--- src/rtl/mono_pkg.sv ---
// Shared constants and types for the mono data path (rx FIFOs and merge).
package mono_pkg;

  // Width of one data word on every mono stream.
  localparam int MONO_WORD_W = 32;

  // Default maximum number of words taken from one source per grant.
  localparam int MONO_BURST_LEN = 16;

  typedef logic [MONO_WORD_W-1:0] mono_word_t;

endpackage

--- src/rtl/mono_merge_obuf.sv ---
// Two-entry first-word-fall-through output buffer for the merged stream.
// Head register always holds the oldest word so the read path is a plain flop.
module mono_merge_obuf
  import mono_pkg::*;
(
  input  logic       BUS_CLK,
  input  logic       BUS_RST_N,
  input  logic       i_push,
  input  mono_word_t i_data,
  input  logic       i_pop,
  output logic       o_empty,
  output logic       o_full,
  output mono_word_t o_data
);

  mono_word_t r_head;
  mono_word_t r_tail;
  logic [1:0] r_count;

  logic w_push;
  logic w_pop;

  assign o_empty = (r_count == 2'd0);
  assign o_full  = (r_count == 2'd2);
  assign o_data  = r_head;

  // A pop of an empty buffer is ignored; a push into a full buffer is dropped.
  assign w_pop  = i_pop & ~o_empty;
  assign w_push = i_push & ~o_full;

  // Buffer storage and occupancy; head is oldest, tail is second-oldest.
  always_ff @(posedge BUS_CLK) begin
    // NOTE: the two data entries are reset as well, so OUT_DATA reads 0 after reset instead of stale data.
    if (!BUS_RST_N) begin
      // NOTE: non-blocking assignments here so every flop samples pre-edge values regardless of statement order.
      r_count <= 2'd0;
      r_head  <= '0;
      r_tail  <= '0;
    end else begin
      case ({w_push, w_pop})
        2'b10: begin
          if (r_count == 2'd0) r_head <= i_data;
          else                 r_tail <= i_data;
          r_count <= r_count + 2'd1;
        end
        2'b01: begin
          r_head  <= r_tail;
          r_count <= r_count - 2'd1;
        end
        2'b11: begin
          // Count is unchanged; the new word lands behind whatever remains.
          if (r_count == 2'd1) begin
            r_head <= i_data;
          end else begin
            r_head <= r_tail;
            r_tail <= i_data;
          end
        end
        default: ;
      endcase
    end
  end

endmodule

--- src/rtl/mono_data_merge.sv ---
// Round-robin merge of N_SRC first-word-fall-through FIFOs into one stream.
// A grant holds a source for up to BURST_LEN words; switching costs one IDLE cycle.
module mono_data_merge
  import mono_pkg::*;
#(
  parameter int N_SRC     = 4,
  parameter int BURST_LEN = MONO_BURST_LEN
)(
  input  logic                         BUS_CLK,
  input  logic                         BUS_RST_N,
  input  logic [N_SRC-1:0]             SRC_ENABLE,
  input  logic [N_SRC-1:0]             SRC_EMPTY,
  input  logic [MONO_WORD_W*N_SRC-1:0] SRC_DATA,
  output logic [N_SRC-1:0]             SRC_READ,
  input  logic                         OUT_READ,
  output logic                         OUT_EMPTY,
  output mono_word_t                   OUT_DATA,
  output logic [31:0]                  WORD_CNT
);

  localparam int GW = $clog2(N_SRC);

  localparam logic [0:0] S_IDLE  = 1'b0;
  localparam logic [0:0] S_BURST = 1'b1;

  localparam logic [7:0] LAST_CNT = 8'(BURST_LEN - 1);

  logic [0:0]    r_state;
  logic [GW-1:0] r_grant;
  logic [7:0]    r_burst_cnt;
  logic [31:0]   r_word_cnt;

  mono_word_t    w_src_word [N_SRC];
  logic          w_found;
  logic [GW-1:0] w_sel;
  logic          w_src_ok;
  logic          w_obuf_full;
  logic          w_out_empty;
  logic          w_pop;
  logic          w_out_pop;
  logic [31:0]   w_word_cnt_nxt;

  for (genvar g = 0; g < N_SRC; g++) begin : g_src_word
    assign w_src_word[g] = SRC_DATA[MONO_WORD_W*g +: MONO_WORD_W];
  end

  // Round-robin pick: first ready source after the last grant, wrapping to itself last.
  always_comb begin
    logic [GW-1:0] cand;
    // NOTE: defaults before any conditional write keep this block free of inferred latches.
    w_found = 1'b0;
    w_sel   = r_grant;
    cand    = '0;
    // Walk offsets high to low so the smallest offset is the one that sticks.
    for (int k = N_SRC; k >= 1; k--) begin
      cand = GW'((int'(r_grant) + k) % N_SRC);
      if (SRC_ENABLE[cand] && !SRC_EMPTY[cand]) begin
        w_found = 1'b1;
        w_sel   = cand;
      end
    end
  end

  assign w_src_ok  = SRC_ENABLE[r_grant] & ~SRC_EMPTY[r_grant];
  // Reset is folded in so no pop escapes during the reset cycle.
  assign w_pop     = BUS_RST_N & (r_state == S_BURST) & w_src_ok & ~w_obuf_full;
  assign w_out_pop = OUT_READ & ~w_out_empty;
  assign OUT_EMPTY = w_out_empty;

  // Pop strobe goes only to the granted source.
  always_comb begin
    SRC_READ = '0;
    if (w_pop) SRC_READ[r_grant] = 1'b1;
  end

  // Arbitration FSM: IDLE picks a source, BURST drains it until limit, empty or disable.
  always_ff @(posedge BUS_CLK) begin
    if (!BUS_RST_N) begin
      r_state     <= S_IDLE;
      r_grant     <= GW'(N_SRC - 1);
      r_burst_cnt <= '0;
    end else begin
      case (r_state)
        S_IDLE: begin
          if (w_found) begin
            r_grant     <= w_sel;
            r_burst_cnt <= '0;
            r_state     <= S_BURST;
          end
        end
        S_BURST: begin
          if (!w_src_ok) begin
            r_state <= S_IDLE;
          end else if (w_pop) begin
            if (r_burst_cnt == LAST_CNT) r_state <= S_IDLE;
            else                         r_burst_cnt <= r_burst_cnt + 8'd1;
          end
          // A full output buffer leaves both state and count untouched.
        end
        default: r_state <= S_IDLE;
      endcase
    end
  end

  assign w_word_cnt_nxt = w_out_pop ? r_word_cnt + 32'd1 : r_word_cnt;

  // Delivered-word counter; wraps naturally at 2^32.
  always_ff @(posedge BUS_CLK) begin
    if (!BUS_RST_N) r_word_cnt <= '0;
    else            r_word_cnt <= w_word_cnt_nxt;
  end

  assign WORD_CNT = r_word_cnt;

  mono_merge_obuf u_obuf (
    .BUS_CLK   (BUS_CLK),
    .BUS_RST_N (BUS_RST_N),
    .i_push    (w_pop),
    .i_data    (w_src_word[r_grant]),
    .i_pop     (w_out_pop),
    .o_empty   (w_out_empty),
    .o_full    (w_obuf_full),
    .o_data    (OUT_DATA)
  );

endmodule
--- config.mk ---
export PLATFORM = ihp-sg13g2
export DESIGN_NAME = mono_data_merge
export DESIGN_NICKNAME = d
export VERILOG_FILES = /design/src/rtl/mono_pkg.sv /design/src/rtl/mono_merge_obuf.sv /design/src/rtl/mono_data_merge.sv
export SDC_FILE = /design/constraint.sdc
export NUM_CORES = 1
export LEC_CHECK = 0
export BUFFER_PORTS_ARGS = -buffer_cell sg13g2_buf_2
export CORE_AREA = 20 20 209 212
export DETAILED_ROUTE_END_ITERATION = 16
export DIE_AREA = 0 0 229 232
export PLACE_DENSITY_LB_ADDON = 0.15
export SLEW_MARGIN = 20
export SYNTH_ARGS = -nofsm -noshare
export SYNTH_HDL_FRONTEND = slang
export SYNTH_SLANG_ARGS = --single-unit
--- constraint.sdc ---
create_clock -name BUS_CLK -period 3.8 [get_ports BUS_CLK]
set_input_delay 0.38 -clock BUS_CLK [delete_from_list [all_inputs] [get_ports BUS_CLK]]
set_output_delay 0.38 -clock BUS_CLK [all_outputs]
set_load 0.01 [all_outputs]
# --- Word-level counts from Yosys, hierarchy flattened ---
# Cells that the tools add are included.
# Widths: inputs -> output; s select.
totals:
  out_inout_bits: 69
  reg_bits: 109
classes:
  bitwise: 12
  n_mux: 51
  magnitude_cmp: 7
  add_sub_neg: 8
  reduce_logical: 18
  eq_ne: 13
ops:
  columns: ["operator", "count"]
  rows:
  - ["$mux 32", 6]
  - ["$pmux 32 s3", 1]
  - ["$bmux 32 s2", 1]
  - ["$pmux 32 s2", 1]
  - ["$add 32x1->32 const B", 1]
  - ["$mux 8", 4]
  - ["$bmux 1 s2", 10]
  - ["$mux 1", 19]
  - ["$pmux 8 s2", 1]
  - ["$lt 2x3->1 const B", 5]
  - ["$add 8x1->8 const B", 1]
  - ["$eq 8x4->1 const B", 1]
  - ["$mux 2", 4]
  - ["$ne 2x2->1 const B", 4]
  - ["$and 1x1->1", 7]
  - ["$add 2x1->2 const B", 3]
  - ["$eq 2x2->1 const B", 3]
  - ["$ne 2x1->1 const B", 3]
  - ["$reduce_and 3->1", 2]
  - ["$logic_and 1x1->1", 5]
  - ["$add 2x2->2 const B", 2]
  - ["$eq 2x1->1 const B", 2]
  - ["$logic_not 1->1", 4]
  - ["$mux 4", 1]
  - ["other kinds (14)", 18]

# --- Longest topological paths before layout ---
# Gate-level depths: netlist of the first run.
depth:
  word_depth: 11
  depth_mapped: 9
  depth_no_buf: 5

# --- By module ---
# From an unflattened synthesis of the first run, not the netlist that was laid out.
unflattened:
  hier_cells: 629
  hier_area_um2: 11662.9
modules_own_cells:
  columns: ["module", "instances", "area_per_inst_um2", "cells_each"]
  rows:
  - ["mono_merge_obuf", 1, 5902.2, 311]
  - ["mono_data_merge", 1, 5760.6, 318]

# --- Least setup slack after synthesis of the first run ---
# Ideal clock, no wire load.
synth_timing:
  path_type: "input-to-output"
  startpoint: "input port SRC_ENABLE[0]"
  endpoint: "output port SRC_READ[0]"
  n_path_buf: 1
  setup_slack_ns: 2.324
  t_required_ns: 3.420
  arrival_time_ns: 1.096
  cell_stages: 5
  path_cell_list: "nor2b_1 -> mux4_1 -> buf_8 -> nand3_1 -> nor3_1"
synth_via:
  elab_chain_len: 6
synth_lines:
  columns: ["element", "line_no", "rtl"]
  rows:
  - ["start, declared", "mono_data_merge.sv:11", "input logic [N_SRC-1:0] SRC_ENABLE,"]
  - ["$bmux 1 s2", "mono_data_merge.sv:64", "assign w_src_ok = SRC_ENABLE[r_grant] & ~SRC_EMPTY[r_grant];"]
  - ["$mux 1 (not written as such)", "mono_data_merge.sv:64", null]
  - ["$and 1x1->1", "mono_data_merge.sv:64", null]
  - ["$and 1x1->1 (2 in a row)", "mono_data_merge.sv:66", "assign w_pop = BUS_RST_N & (r_state == S_BURST) & w_src_ok & ~w_obuf_full;"]
  - ["$mux 4", "mono_data_merge.sv:73", "if (w_pop) SRC_READ[r_grant] = 1'b1;"]
  - ["end, declared", "mono_data_merge.sv:14", "output logic [N_SRC-1:0] SRC_READ,"]
# Every way passes these cells. The select of a mux whose other input is x is not followed.

# --- Worst setup path after layout of the first run ---
layout_timing:
  startpoint: "register r_grant[1]"
  endpoint: "output port SRC_READ[3]"
layout_via:
  elab_chain_len: 7
  word_cells_on_any_way: 14
  classes_between: "2 x order compare; 7 x mux; 4 x bitwise; 1 x reduce/logical"
layout_lines:
  columns: ["element", "line_no", "rtl"]
  rows:
  - ["start, declared", "mono_data_merge.sv:29", "logic [GW-1:0] r_grant;"]
  - ["start signal, assigned", "mono_data_merge.sv:80", "r_grant <= GW'(N_SRC - 1);"]
  - ["start signal, assigned", "mono_data_merge.sv:86", "r_grant <= w_sel;"]
  - ["$bmux 1 s2", "mono_data_merge.sv:64", null]
  - ["$mux 1 (not written as such)", "mono_data_merge.sv:64", null]
  - ["$not 1->1", "mono_data_merge.sv:64", null]
  - ["$and 1x1->1", "mono_data_merge.sv:64", null]
  - ["$and 1x1->1 (2 in a row)", "mono_data_merge.sv:66", null]
  - ["$mux 4 (*)", "mono_data_merge.sv:73", null]
# Every way passes the cells marked *; elsewhere a longest branch is shown, timed or not. The select of a mux whose other input is x is not followed.

==> flow_metrics.py, run 1 <==
metrics = {
    "clock_tree": {
        "ctsHoldBuffers": 0,
        "cts_sinks": 109,
        "clk_latency_ns": 0.30,
        "cts_root_buf": "buf_8",
        "cts-htree-levels": 4,
        "cts_buffer_depth": 2,
        "cts_post_setup_buffers_inserted": 0,
        "numCtsBuffers": 17,
        "tritoncts": "done",
        "clk_pin_slew_worst_paths_ns": 0.03,
        "cts_resized": 0,
    },
    "run": {
        "drv_cap": 0,
    },
    "critical_path": {
        "cp.required_ns": 3.42,
        "reg2reg_depth": 6,
        "ff2ff_setup_slack_ns": 1.78,
        "worst_setup_path_start_kind": "flip-flop",
        "r2r-start": "r_grant[1]",
        "critPathMaxFanout": 8,
        "worstSetupEndpoint": "SRC_READ[3]",
        "arrival_ns": 1.65,
        "critPathKind": "flip-flop to output pin",
        "reg2reg_to": "u_obuf.o_data[28]",
        "startpoint": "r_grant[1]",
        "crit_path_end_kind": "output pin",
    },
    "synthesis": {
        "syn_inst": 640,
        "synthMuxAreaShare_pct": 10.51,
        "synth_xor_area_share_pct": 3.759,
        "synth_top_cell_area_share_pct": 44.61,
        "mappedNetlistArea_um2": 11970,
        "synth.avg_cell_area_um2": 18.70,
        "synth_area_leader_cell": "dfrbpq_1",
        "yosys_warnings": 1,
        "synth-compound-area-share_pct": 15.93,
        "yosys-top-cells-count": "dfrbpq_1, nand2_1, a21oi_2, a21oi_1, o21ai_1",
        "yosysSeqAreaShare_pct": 44.61,
        "synth_ff_type": "dfrbpq_1",
        "ys_types": 36,
        "synthMostInstantiatedCell": "dfrbpq_1",
        "synth_comb_area_leader": "simple AND/OR/NAND/NOR gates",
        "synth_area_leaders": "dfrbpq_1, mux4_1, a21oi_2",
        "ys_ff_latch": 109,
        "synthSimpleGateAreaFrac_pct": 16.55,
    },
    "sta": {
        "setup_ws_ns": 1.771,
        "post-route-period-util_pct": 53.40,
        "hold_viol": 0,
        "max_freq_mhz": 492.8,
        "slew_headroom_pct": 84.33,
        "min_period_ns": 2.029,
        "rsz0062_at_grt": "no",
        "finalSetupViolCount": 0,
        "fin_skew_ns": 0.002928,
        "whs_ns": 0.3151,
        "finalSetupTns_ns": 0,
        "worst_pin_slew_ns": 0.3928,
        "maxSlewViolCount": 0,
        "drv_fanout": 1,
    },
    "layout": {
        "drive_gt1_share_pct": 29.89,
        "utilization_pct": 41.70,
        "nets": 1115,
        "fillers": 2215,
        "area_growth_pct": 24.22,
        "diodes": 0,
    },
    "grt": {
        "grt_pass1_wl_mm": 40.37,
        "overflow": 0,
        "grt_antenna_before_repair": 0,
        "grt_pass1_vias": 5706,
        "track_usage_pct": 6.747,
        "grt_max_degree": 17,
    },
    "route": {
        "post_drt_wl_per_cell_um": 27.67,
        "drt-total-wl_mm": 27.04,
        "viasPerCell": 5.429,
        "drt-pass1-iter-count": 4,
        "vias": 5304,
        "drt_iter0_drc": 187,
        "route.detailed.drc": 0,
        "postRouteAntennaNets": 0,
    },
    "power_and_ir_drop": {
        "power.switching_mw": 0.5378,
        "power_per_cell_area_nw_per_um2": 198.0,
        "peakVddDrop_v": 0.002873,
        "power_leakage_nw": 1378,
        "share_comb_of_total_power_pct": 12.1,
        "swShare_pct": 18.27,
        "power.share.clock_pct": 32.9,
        "p_seq_share_pct": 54.9,
        "p_int_mw": 2.405,
        "power_mw": 2.944,
    },
    "run_status": {
        "status": "complete, but fails checks",
        "failed_checks": "fanout limit",
    },
    "place": {
        "portBuffers": 207,
        "place_congestion": 0.5834,
        "hpwl_mm": 22.19,
        "dpl_worst_slack_ns": 1.752,
    },
    "floorplan": {
        "well_tap_count": 0,
        "fp.dieH_um": 232,
        "fp.dieArea_um2": 53130,
        "initial_utilization_pct": 33.57,
        "num_io_pins": 208,
        "num_rows": 50,
        "die_x_um": 229,
        "core_um2": 35650,
    },
    "hold_path": {
        "min_path_type": "flip-flop to flip-flop",
        "hp-start": "u_obuf.r_tail[17]",
    },
}
per-stage QoR:
| stage | area [um^2] | std cells |
|---|---|---|
| final | 14870 | 977 |
| after global routing | 14870 | 977 |
| after CTS | 14870 | 977 |
| after detailed placement | 14100 | 957 |
| after global placement | 14100 | 957 |
| after floorplan | 12750 | 748 |
cells in the final DEF (no fill, tap or decap), types with 21 or more instances in the layout:
cell type | netlist | final
o21ai_1 | 44 | 44
dfrbpq_1 | 109 | 109
buf_2 | 9 | 207
nor2_1 | 37 | 37
a21oi_2 | 62 | 62
xor2_1 | 21 | 21
a21oi_1 | 51 | 51
tiehi | 1 | 109
nand2b_1 | 41 | 41
nand2_1 | 76 | 76
mux4_1 | 33 | 33
buf_1 | 14 | 57
how the worst min path moves through the flow:
stage / end / slack (ns) / depth (start not counted)
after global routing: u_obuf.r_tail[9] / 0.33 / 2
final: u_obuf.r_tail[17] / 0.32 / 2
after global placement: u_obuf.r_tail[10] / 0.30 / 2
after floorplan: u_obuf.r_tail[10] / 0.28 / 2
after CTS: u_obuf.r_tail[9] / 0.31 / 2
after detailed placement: u_obuf.r_tail[9] / 0.30 / 2
per-layer routing:
metal	wire, um	share of wire, %	vias up	GRT usage (%)
Metal5	0	0	-	0
Metal4	90	0.33	0	0
Metal3	11930	44	29	11.08
Metal2	15020	56	2343	16.40
Metal1	-	-	2932	-
cell families after synthesis:
kind of cell	count (synthesis)
buf+inv	68
simple gates	229
xor+xnor	31
compound gates	169
mux	33
flops	109
other cells	1
power groups by stage:
stage / combinational (mW) / clock (mW) / sequential [mW]
after global placement: 0.361 / 0 / 1.63
after floorplan: 0.258 / 0 / 1.63
after CTS: 0.362 / 0.995 / 1.62
final: 0.356 / 0.970 / 1.62
after detailed placement: 0.361 / 0 / 1.63
after global routing: 0.392 / 1.04 / 1.62
state kept, by name, summed over array words and instances, names as in the netlist:
name            flops
WORD_CNT           32
r_burst_cnt         8
r_grant             2
r_state             1
u_obuf.o_data      32
u_obuf.r_count      2
u_obuf.r_tail      32
critical path, cell delays in order, from the launching register on:
cell	delay, ns
dfrbpq_1	0.34
inv_8	0.07
mux4_1	0.28
buf_1	0.19
nand3_1	0.21
nor3_1	0.12
buf_2	0.12
cell type report:
| class | count | area [um^2] | share of cell area [%] |
|---|---|---|---|
| clock buffers | 17 | 749.3 | 5.040 |
| clock inverters | 3 | 16.33 | 0.1098 |
| inverters | 13 | 85.28 | 0.5735 |
| multi-input cells | 462 | 5596 | 37.63 |
| flip-flops and latches | 109 | 5340 | 35.91 |
| tie cells | 109 | 791.1 | 5.320 |
| repair buffers | 264 | 2292 | 15.41 |
No activity file was read; power rests on OpenSTA's default activity.
==> run 2, diff against run 1 <==
- ABC_AREA: unset -> 1
- CORE_AREA: 20 20 209 212 -> 20 20 202 205
- DIE_AREA: 0 0 229 232 -> 0 0 222 225
- clock period: 3.8 -> 1.7 ns (I/O delays scaled with it)
==> run 2 against run 1 <==
  * The run still ends with fanout limit unresolved
  * Die area is 6.0% lower
  * Largest cell class is now sequential cells
  * Highest routed layer unchanged
  * Via count rose by 17%
  * Synthesized cell count grew 24%
  * Worst hold slack worse by 0.19 ns
  * Largest power group unchanged
==> flow_metrics.py, run 2 <==
metrics = {
    "run_status": {
        "status": "complete, but fails checks",
        "failed_checks": "fanout limit",
    },
    "layout": {
        "drive_gt1_share_pct": 22.80,
        "stdcell_count": 1158,
        "nets": 1296,
        "seq_area_um2": 5340,
        "final_common_cell": "buf_2",
        "final_cell_mix": "buf_2, nand2_1, a21oi_1",
        "multi_input_area_um2": 4810,
        "fillers": 2112,
        "area_growth_pct": 33.45,
        "diodes": 0,
    },
    "clock_tree": {
        "cts-htree-levels": 4,
        "ctsHoldBuffers": 0,
        "tritoncts": "done",
        "clk_latency_ns": 0.30,
        "cts_sinks": 109,
        "cts_root_buf": "buf_8",
        "clk_pin_slew_worst_paths_ns": 0.03,
        "cts_buffer_depth": 2,
        "numCtsBuffers": 17,
    },
    "route": {
        "postRouteAntennaNets": 0,
        "vias": 6187,
        "viasPerCell": 5.343,
        "post_drt_wl_per_cell_um": 24.76,
        "drt-total-wl_mm": 28.67,
        "drt_iter0_drc": 276,
        "drt-pass1-iter-count": 4,
        "route.detailed.drc": 0,
    },
    "synthesis": {
        "synth_ff_type": "dfrbpq_1",
        "synth_area_leader_cell": "dfrbpq_1",
        "yosysSeqAreaShare_pct": 48.12,
        "synth.avg_cell_area_um2": 14.00,
        "synth_area_leaders": "dfrbpq_1, a21oi_1, nand2_1",
        "synthMuxAreaShare_pct": 0,
        "synth_comb_area_leader": "simple AND/OR/NAND/NOR gates",
        "synth_top_cell_area_share_pct": 48.12,
        "yosys_warnings": 1,
        "yosys-top-cells-count": "nand2_1, a21oi_1, dfrbpq_1, o21ai_1, inv_1",
        "ys_ff_latch": 109,
        "ys_types": 27,
        "synth-compound-area-share_pct": 20.89,
        "synthMostInstantiatedCell": "nand2_1",
        "syn_inst": 793,
        "synthSimpleGateAreaFrac_pct": 22.32,
        "mappedNetlistArea_um2": 11100,
        "synth_xor_area_share_pct": 0,
    },
    "sta": {
        "finalSetupTns_ns": 0,
        "max_freq_mhz": 640.7,
        "setup_ws_ns": 0.1393,
        "worst_pin_slew_ns": 0.3107,
        "maxSlewViolCount": 0,
        "drv_fanout": 1,
        "whs_ns": 0.1271,
        "post-route-period-util_pct": 91.81,
        "fin_skew_ns": 0.007638,
        "finalSetupViolCount": 0,
        "min_period_ns": 1.561,
        "slew_headroom_pct": 87.61,
        "hold_viol": 0,
    },
    "run": {
        "drv_cap": 0,
    },
    "floorplan": {
        "fp.dieH_um": 225,
        "fp.dieArea_um2": 49950,
        "core_um2": 32920,
        "initial_utilization_pct": 33.71,
        "die_x_um": 222,
        "num_io_pins": 208,
        "num_rows": 48,
        "well_tap_count": 0,
    },
    "place": {
        "place_congestion": 0.5846,
        "place_inst": 1137,
        "hpwl_mm": 23.88,
        "portBuffers": 207,
        "dpl_worst_slack_ns": -0.01543,
    },
    "hold_path": {
        "min_path_type": "input port to flip-flop",
    },
    "grt": {
        "overflow": 0,
        "grt_pass1_wl_mm": 42.82,
        "grt_pass1_vias": 6432,
        "track_usage_pct": 7.557,
        "grt_max_degree": 17,
        "grt_antenna_before_repair": 0,
    },
    "power_and_ir_drop": {
        "power_leakage_nw": 1188,
        "power_mw": 8.253,
        "power_per_cell_area_nw_per_um2": 557.2,
        "peakVddDrop_v": 0.01107,
    },
    "critical_path": {
        "critPathKind": "flip-flop to flip-flop",
        "arrival_ns": 1.73,
        "worst_setup_path_start_kind": "flip-flop",
        "ff2ff_setup_slack_ns": 0.14,
        "critPathMaxFanout": 8,
        "crit_path_end_kind": "flip-flop",
        "cp.required_ns": 1.87,
    },
}
==> run 2: changes by cell type in the layout (fill, tap and decap cells not counted), moves of 31 or more <==
cell	change
nand3_1	+31
a21oi_2	-62
nand2_1	+53
o21ai_1	+47
inv_1	+72
a21oi_1	+64
mux4_1	-33
nand2b_1	-35
==> run 2: path summary, 6_finish.rpt <==
| kind | from | end | cells past startpoint |
|---|---|---|---|
| worst max-delay path | r_grant[0] | u_obuf.o_data[12] | 12 |
| worst max register to register | r_grant[0] | u_obuf.o_data[12] | 12 |
| worst min-delay path | OUT_READ | u_obuf.r_count[1] | 4 |
| worst min register to register | u_obuf.r_tail[9] | u_obuf.r_tail[9] | 2 |
==> run 2: where the power goes <==
part | internal (mW) | switching (mW)
Clock | 1.41 | 0.727
Combinational | 0.832 | 1.37
Sequential | 3.81 | 0.103
==> run 2: critical path, cell delays in order (launching register included) <==
cell      delay, ns
dfrbpq_1       0.19
inv_1          0.09
nand3_1        0.11
nand3_1        0.06
nand2_1        0.11
nor2_2         0.13
buf_1          0.11
nand2_1        0.05
nand2_1        0.05
inv_1          0.13
buf_1          0.20
a21oi_1        0.11
a21oi_1        0.08
==> run 2: metal layers <==
layer	GRT usage (%)	routed length (um)
Metal5	0	0
Metal4	0	336
Metal2	17.88	14960
Metal3	12.80	13380
==> run 2: kinds of logic after synthesis <==
family                 count (synthesis)
AND/OR/NAND/NOR                      300
AO/OA/AOI/OAI                        244
flip-flops                           109
other                                  1
buffers and inverters                139
==> run 2: timing repair <==
| item | 4_1_cts | 5_1_grt |
|---|---|---|
| pin swaps | 0 | 1 |
| setup buffers | 0 | 1 |
| resized for setup | 2 | 8 |
| endpoints found under the setup margin | 9 | 23 |
==> run 2: metrics by stage <==
stage	cell area, um^2	util [%]
5_1_grt	14810	44.99
4_1_cts	14780	44.90
6_report	14810	44.99
3_3_place_gp	13990	42.50
3_5_place_dp	14010	42.55
2_1_floorplan	11880	-
==> run 2: layout make-up <==
cell class / count / area share [%]
Inverter: 89 / 3.393
Clock buffer: 17 / 5.059
Timing Repair Buffer: 287 / 17.57
Sequential cell: 109 / 36.05
Tie cell: 109 / 5.341
Multi-Input combinational cell: 544 / 32.48
Clock inverter: 3 / 0.1103
==> run 3, diff against run 2 <==
- HOLD_SLACK_MARGIN: unset -> 0.06
- clock period: 1.7 -> 1.3 ns (I/O delays scaled with it)
==> run 3 against run 2 <==
  * Sequential share of layout area shrank 4.1 points
  * Worst hold slack got worse by 0.033 ns
  * Combinational power is 66% higher
  * Cell area is 13% higher
  * Largest power group unchanged
  * Global-route usage increased by 0.19 points
  * Via count is 6.8% higher
  * The flow finishes with violations (fanout limit, setup timing)
  * Register-to-register slack worse by 0.21 ns
  * Highest routed layer unchanged
==> flow_metrics.py, run 3 (synthesis gave the netlist of run 2 again) <==
metrics = {
    "place": {
        "dpl_cell_area_um2": 14830,
        "place_congestion": 0.5862,
        "hpwl_mm": 24.37,
        "place_inst": 1207,
        "portBuffers": 207,
    },
    "floorplan": {
        "die_x_um": 222,
        "fp.dieH_um": 225,
        "well_tap_count": 0,
        "num_io_pins": 208,
        "fp.dieArea_um2": 49950,
        "initial_utilization_pct": 33.71,
        "core_um2": 32920,
        "num_rows": 48,
    },
    "layout": {
        "diodes": 0,
        "final_common_cell": "buf_2",
        "stdcell_count": 1277,
        "utilization_pct": 50.79,
        "nets": 1415,
        "final_cell_mix": "buf_2, buf_1, nand2_1",
        "drive_gt1_share_pct": 27.88,
        "final_area_um2": 16720,
        "fillers": 2005,
        "seq_area_um2": 5349,
        "multi_input_area_um2": 4935,
        "area_growth_pct": 50.65,
    },
    "clock_tree": {
        "cts_buffer_depth": 2,
        "cts_sinks": 109,
        "clk_pin_slew_worst_paths_ns": 0.03,
        "clk_latency_ns": 0.30,
        "cts_root_buf": "buf_8",
        "cts-htree-levels": 4,
        "tritoncts": "done",
        "numCtsBuffers": 17,
        "ctsHoldBuffers": 0,
    },
    "power_and_ir_drop": {
        "peakVddDrop_v": 0.02974,
        "power_per_cell_area_nw_per_um2": 692.9,
        "power_mw": 11.59,
        "power_leakage_nw": 1108,
    },
    "sta": {
        "hold_viol": 0,
        "fin_skew_ns": 0.006710,
        "maxSlewViolCount": 0,
        "drv_fanout": 1,
        "slew_headroom_pct": 89.02,
        "worst_pin_slew_ns": 0.2752,
        "setup_ws_ns": -0.06939,
        "max_freq_mhz": 730.3,
        "finalSetupViolCount": 5,
        "post-route-period-util_pct": 105.3,
        "rsz0062_at_grt": "yes",
        "min_period_ns": 1.369,
    },
    "critical_path": {
        "critPathKind": "flip-flop to flip-flop",
        "worst_setup_path_start_kind": "flip-flop",
        "crit_path_end_kind": "flip-flop",
        "cpMostUsedCell": "buf_1",
        "arrival_ns": 1.53,
        "critical_path.max_stage_delay_ns": 0.21,
        "crit_path_cell_trace": "buf_4 > nand2_2 > nand2_2 > buf_1 > buf_1 > buf_1 > buf_1 > buf_1 > buf_1 > buf_1 > buf_1 > buf_1 > a21oi_1 > o21ai_1",
        "cp.required_ns": 1.46,
        "cp_slowest_cell": "dfrbpq_2",
        "critPathMaxFanout": 8,
    },
    "run_status": {
        "failed_checks": "fanout limit, setup timing",
        "status": "complete, but fails checks",
    },
    "hold_path": {
        "min_path_type": "input port to flip-flop",
    },
    "grt": {
        "overflow": 0,
        "grt_antenna_before_repair": 0,
        "grt_pass1_wl_mm": 44.13,
        "track_usage_pct": 7.747,
        "grt_pass1_vias": 6652,
        "grt_max_degree": 17,
    },
    "route": {
        "viasPerCell": 5.174,
        "drt-total-wl_mm": 29.77,
        "drt-pass1-iter-count": 4,
        "vias": 6607,
        "route.detailed.drc": 0,
        "postRouteAntennaNets": 0,
        "post_drt_wl_per_cell_um": 23.31,
        "drt_iter0_drc": 266,
    },
    "run": {
        "drv_cap": 0,
    },
}
-- run 3: cell types whose count changed in the layout (fill, tap and decap cells not counted), moves of 5 or more --
cell / change
buf_16: +10
buf_4: +12
a21oi_1: -7
nand2_2: +11
dfrbpq_1: -5
buf_8: +25
nor2_2: +5
nand2_1: -11
buf_2: +8
dfrbpq_2: +5
buf_1: +64
a21oi_2: +7
nor2_1: -5
-- run 3: report_power, final --
group          switching (mW)  internal (mW)  total (mW)
registers               0.133           4.99        5.12
logic                    1.95           1.70        3.65
clock network           0.962           1.85        2.81
-- run 3: stage by stage --
step | setup TNS, ns | hold slack, ns | worst slack [ns]
floorplan | 0 | 0.2645 | 0.01457
global placement | -0.1563 | 0.2778 | -0.02032
detailed placement | -1.640 | 0.2797 | -0.1008
CTS | -0.9191 | 0.08835 | -0.08228
global route | -6.668 | 0.08950 | -0.1633
finish | -0.2107 | 0.09363 | -0.06939
-- run 3: final cells by class --
cell class / instances / share of cell area [%]
Tie cell: 109 / 4.731
Multi-Input combinational cell: 544 / 29.52
Clock inverter: 3 / 0.09767
Clock buffer: 17 / 4.482
Inverter: 89 / 3.125
Sequential cell: 109 / 31.99
Timing Repair Buffer: 406 / 26.06
-- run 3: critical path, delay by kind of cell, from the launching register on --
kind                   cells  cell delay (ns)
AO/OA/AOI/OAI              2             0.17
flip-flops                 1             0.21
buffers and inverters     10             0.72
AND/OR/NAND/NOR            2             0.13
-- run 3: path summary, 6_finish.rpt --
| check | start | to | cells past startpoint | slack (ns) |
|---|---|---|---|---|
| min reg2reg | u_obuf.r_tail[23] | u_obuf.r_tail[23] | 2 | 0.29 |
| max | r_grant[0] | r_grant[1] | 14 | -0.07 |
| max reg2reg | r_grant[0] | r_grant[1] | 14 | -0.07 |
| min | OUT_READ | u_obuf.r_count[0] | 4 | 0.09 |
-- run 3: what timing repair did --
item	4_1_cts	5_1_grt
setup buffers	10	42
endpoints found under the hold margin	0	0
pin swaps	3	27
gates resized for setup	26	83
endpoints found under the setup margin	44	96
-- run 3: routing by layer --
| layer | routed length, um | share of wire [%] | global-route usage [%] | vias up |
|---|---|---|---|---|
| Metal1 | - | - | - | 3630 |
| Metal2 | 16020 | 54 | 18.73 | 2866 |
| Metal3 | 13200 | 44 | 12.81 | 111 |
| Metal4 | 552 | 1.9 | 0 | 0 |
| Metal5 | 0 | 0 | 0 | - |
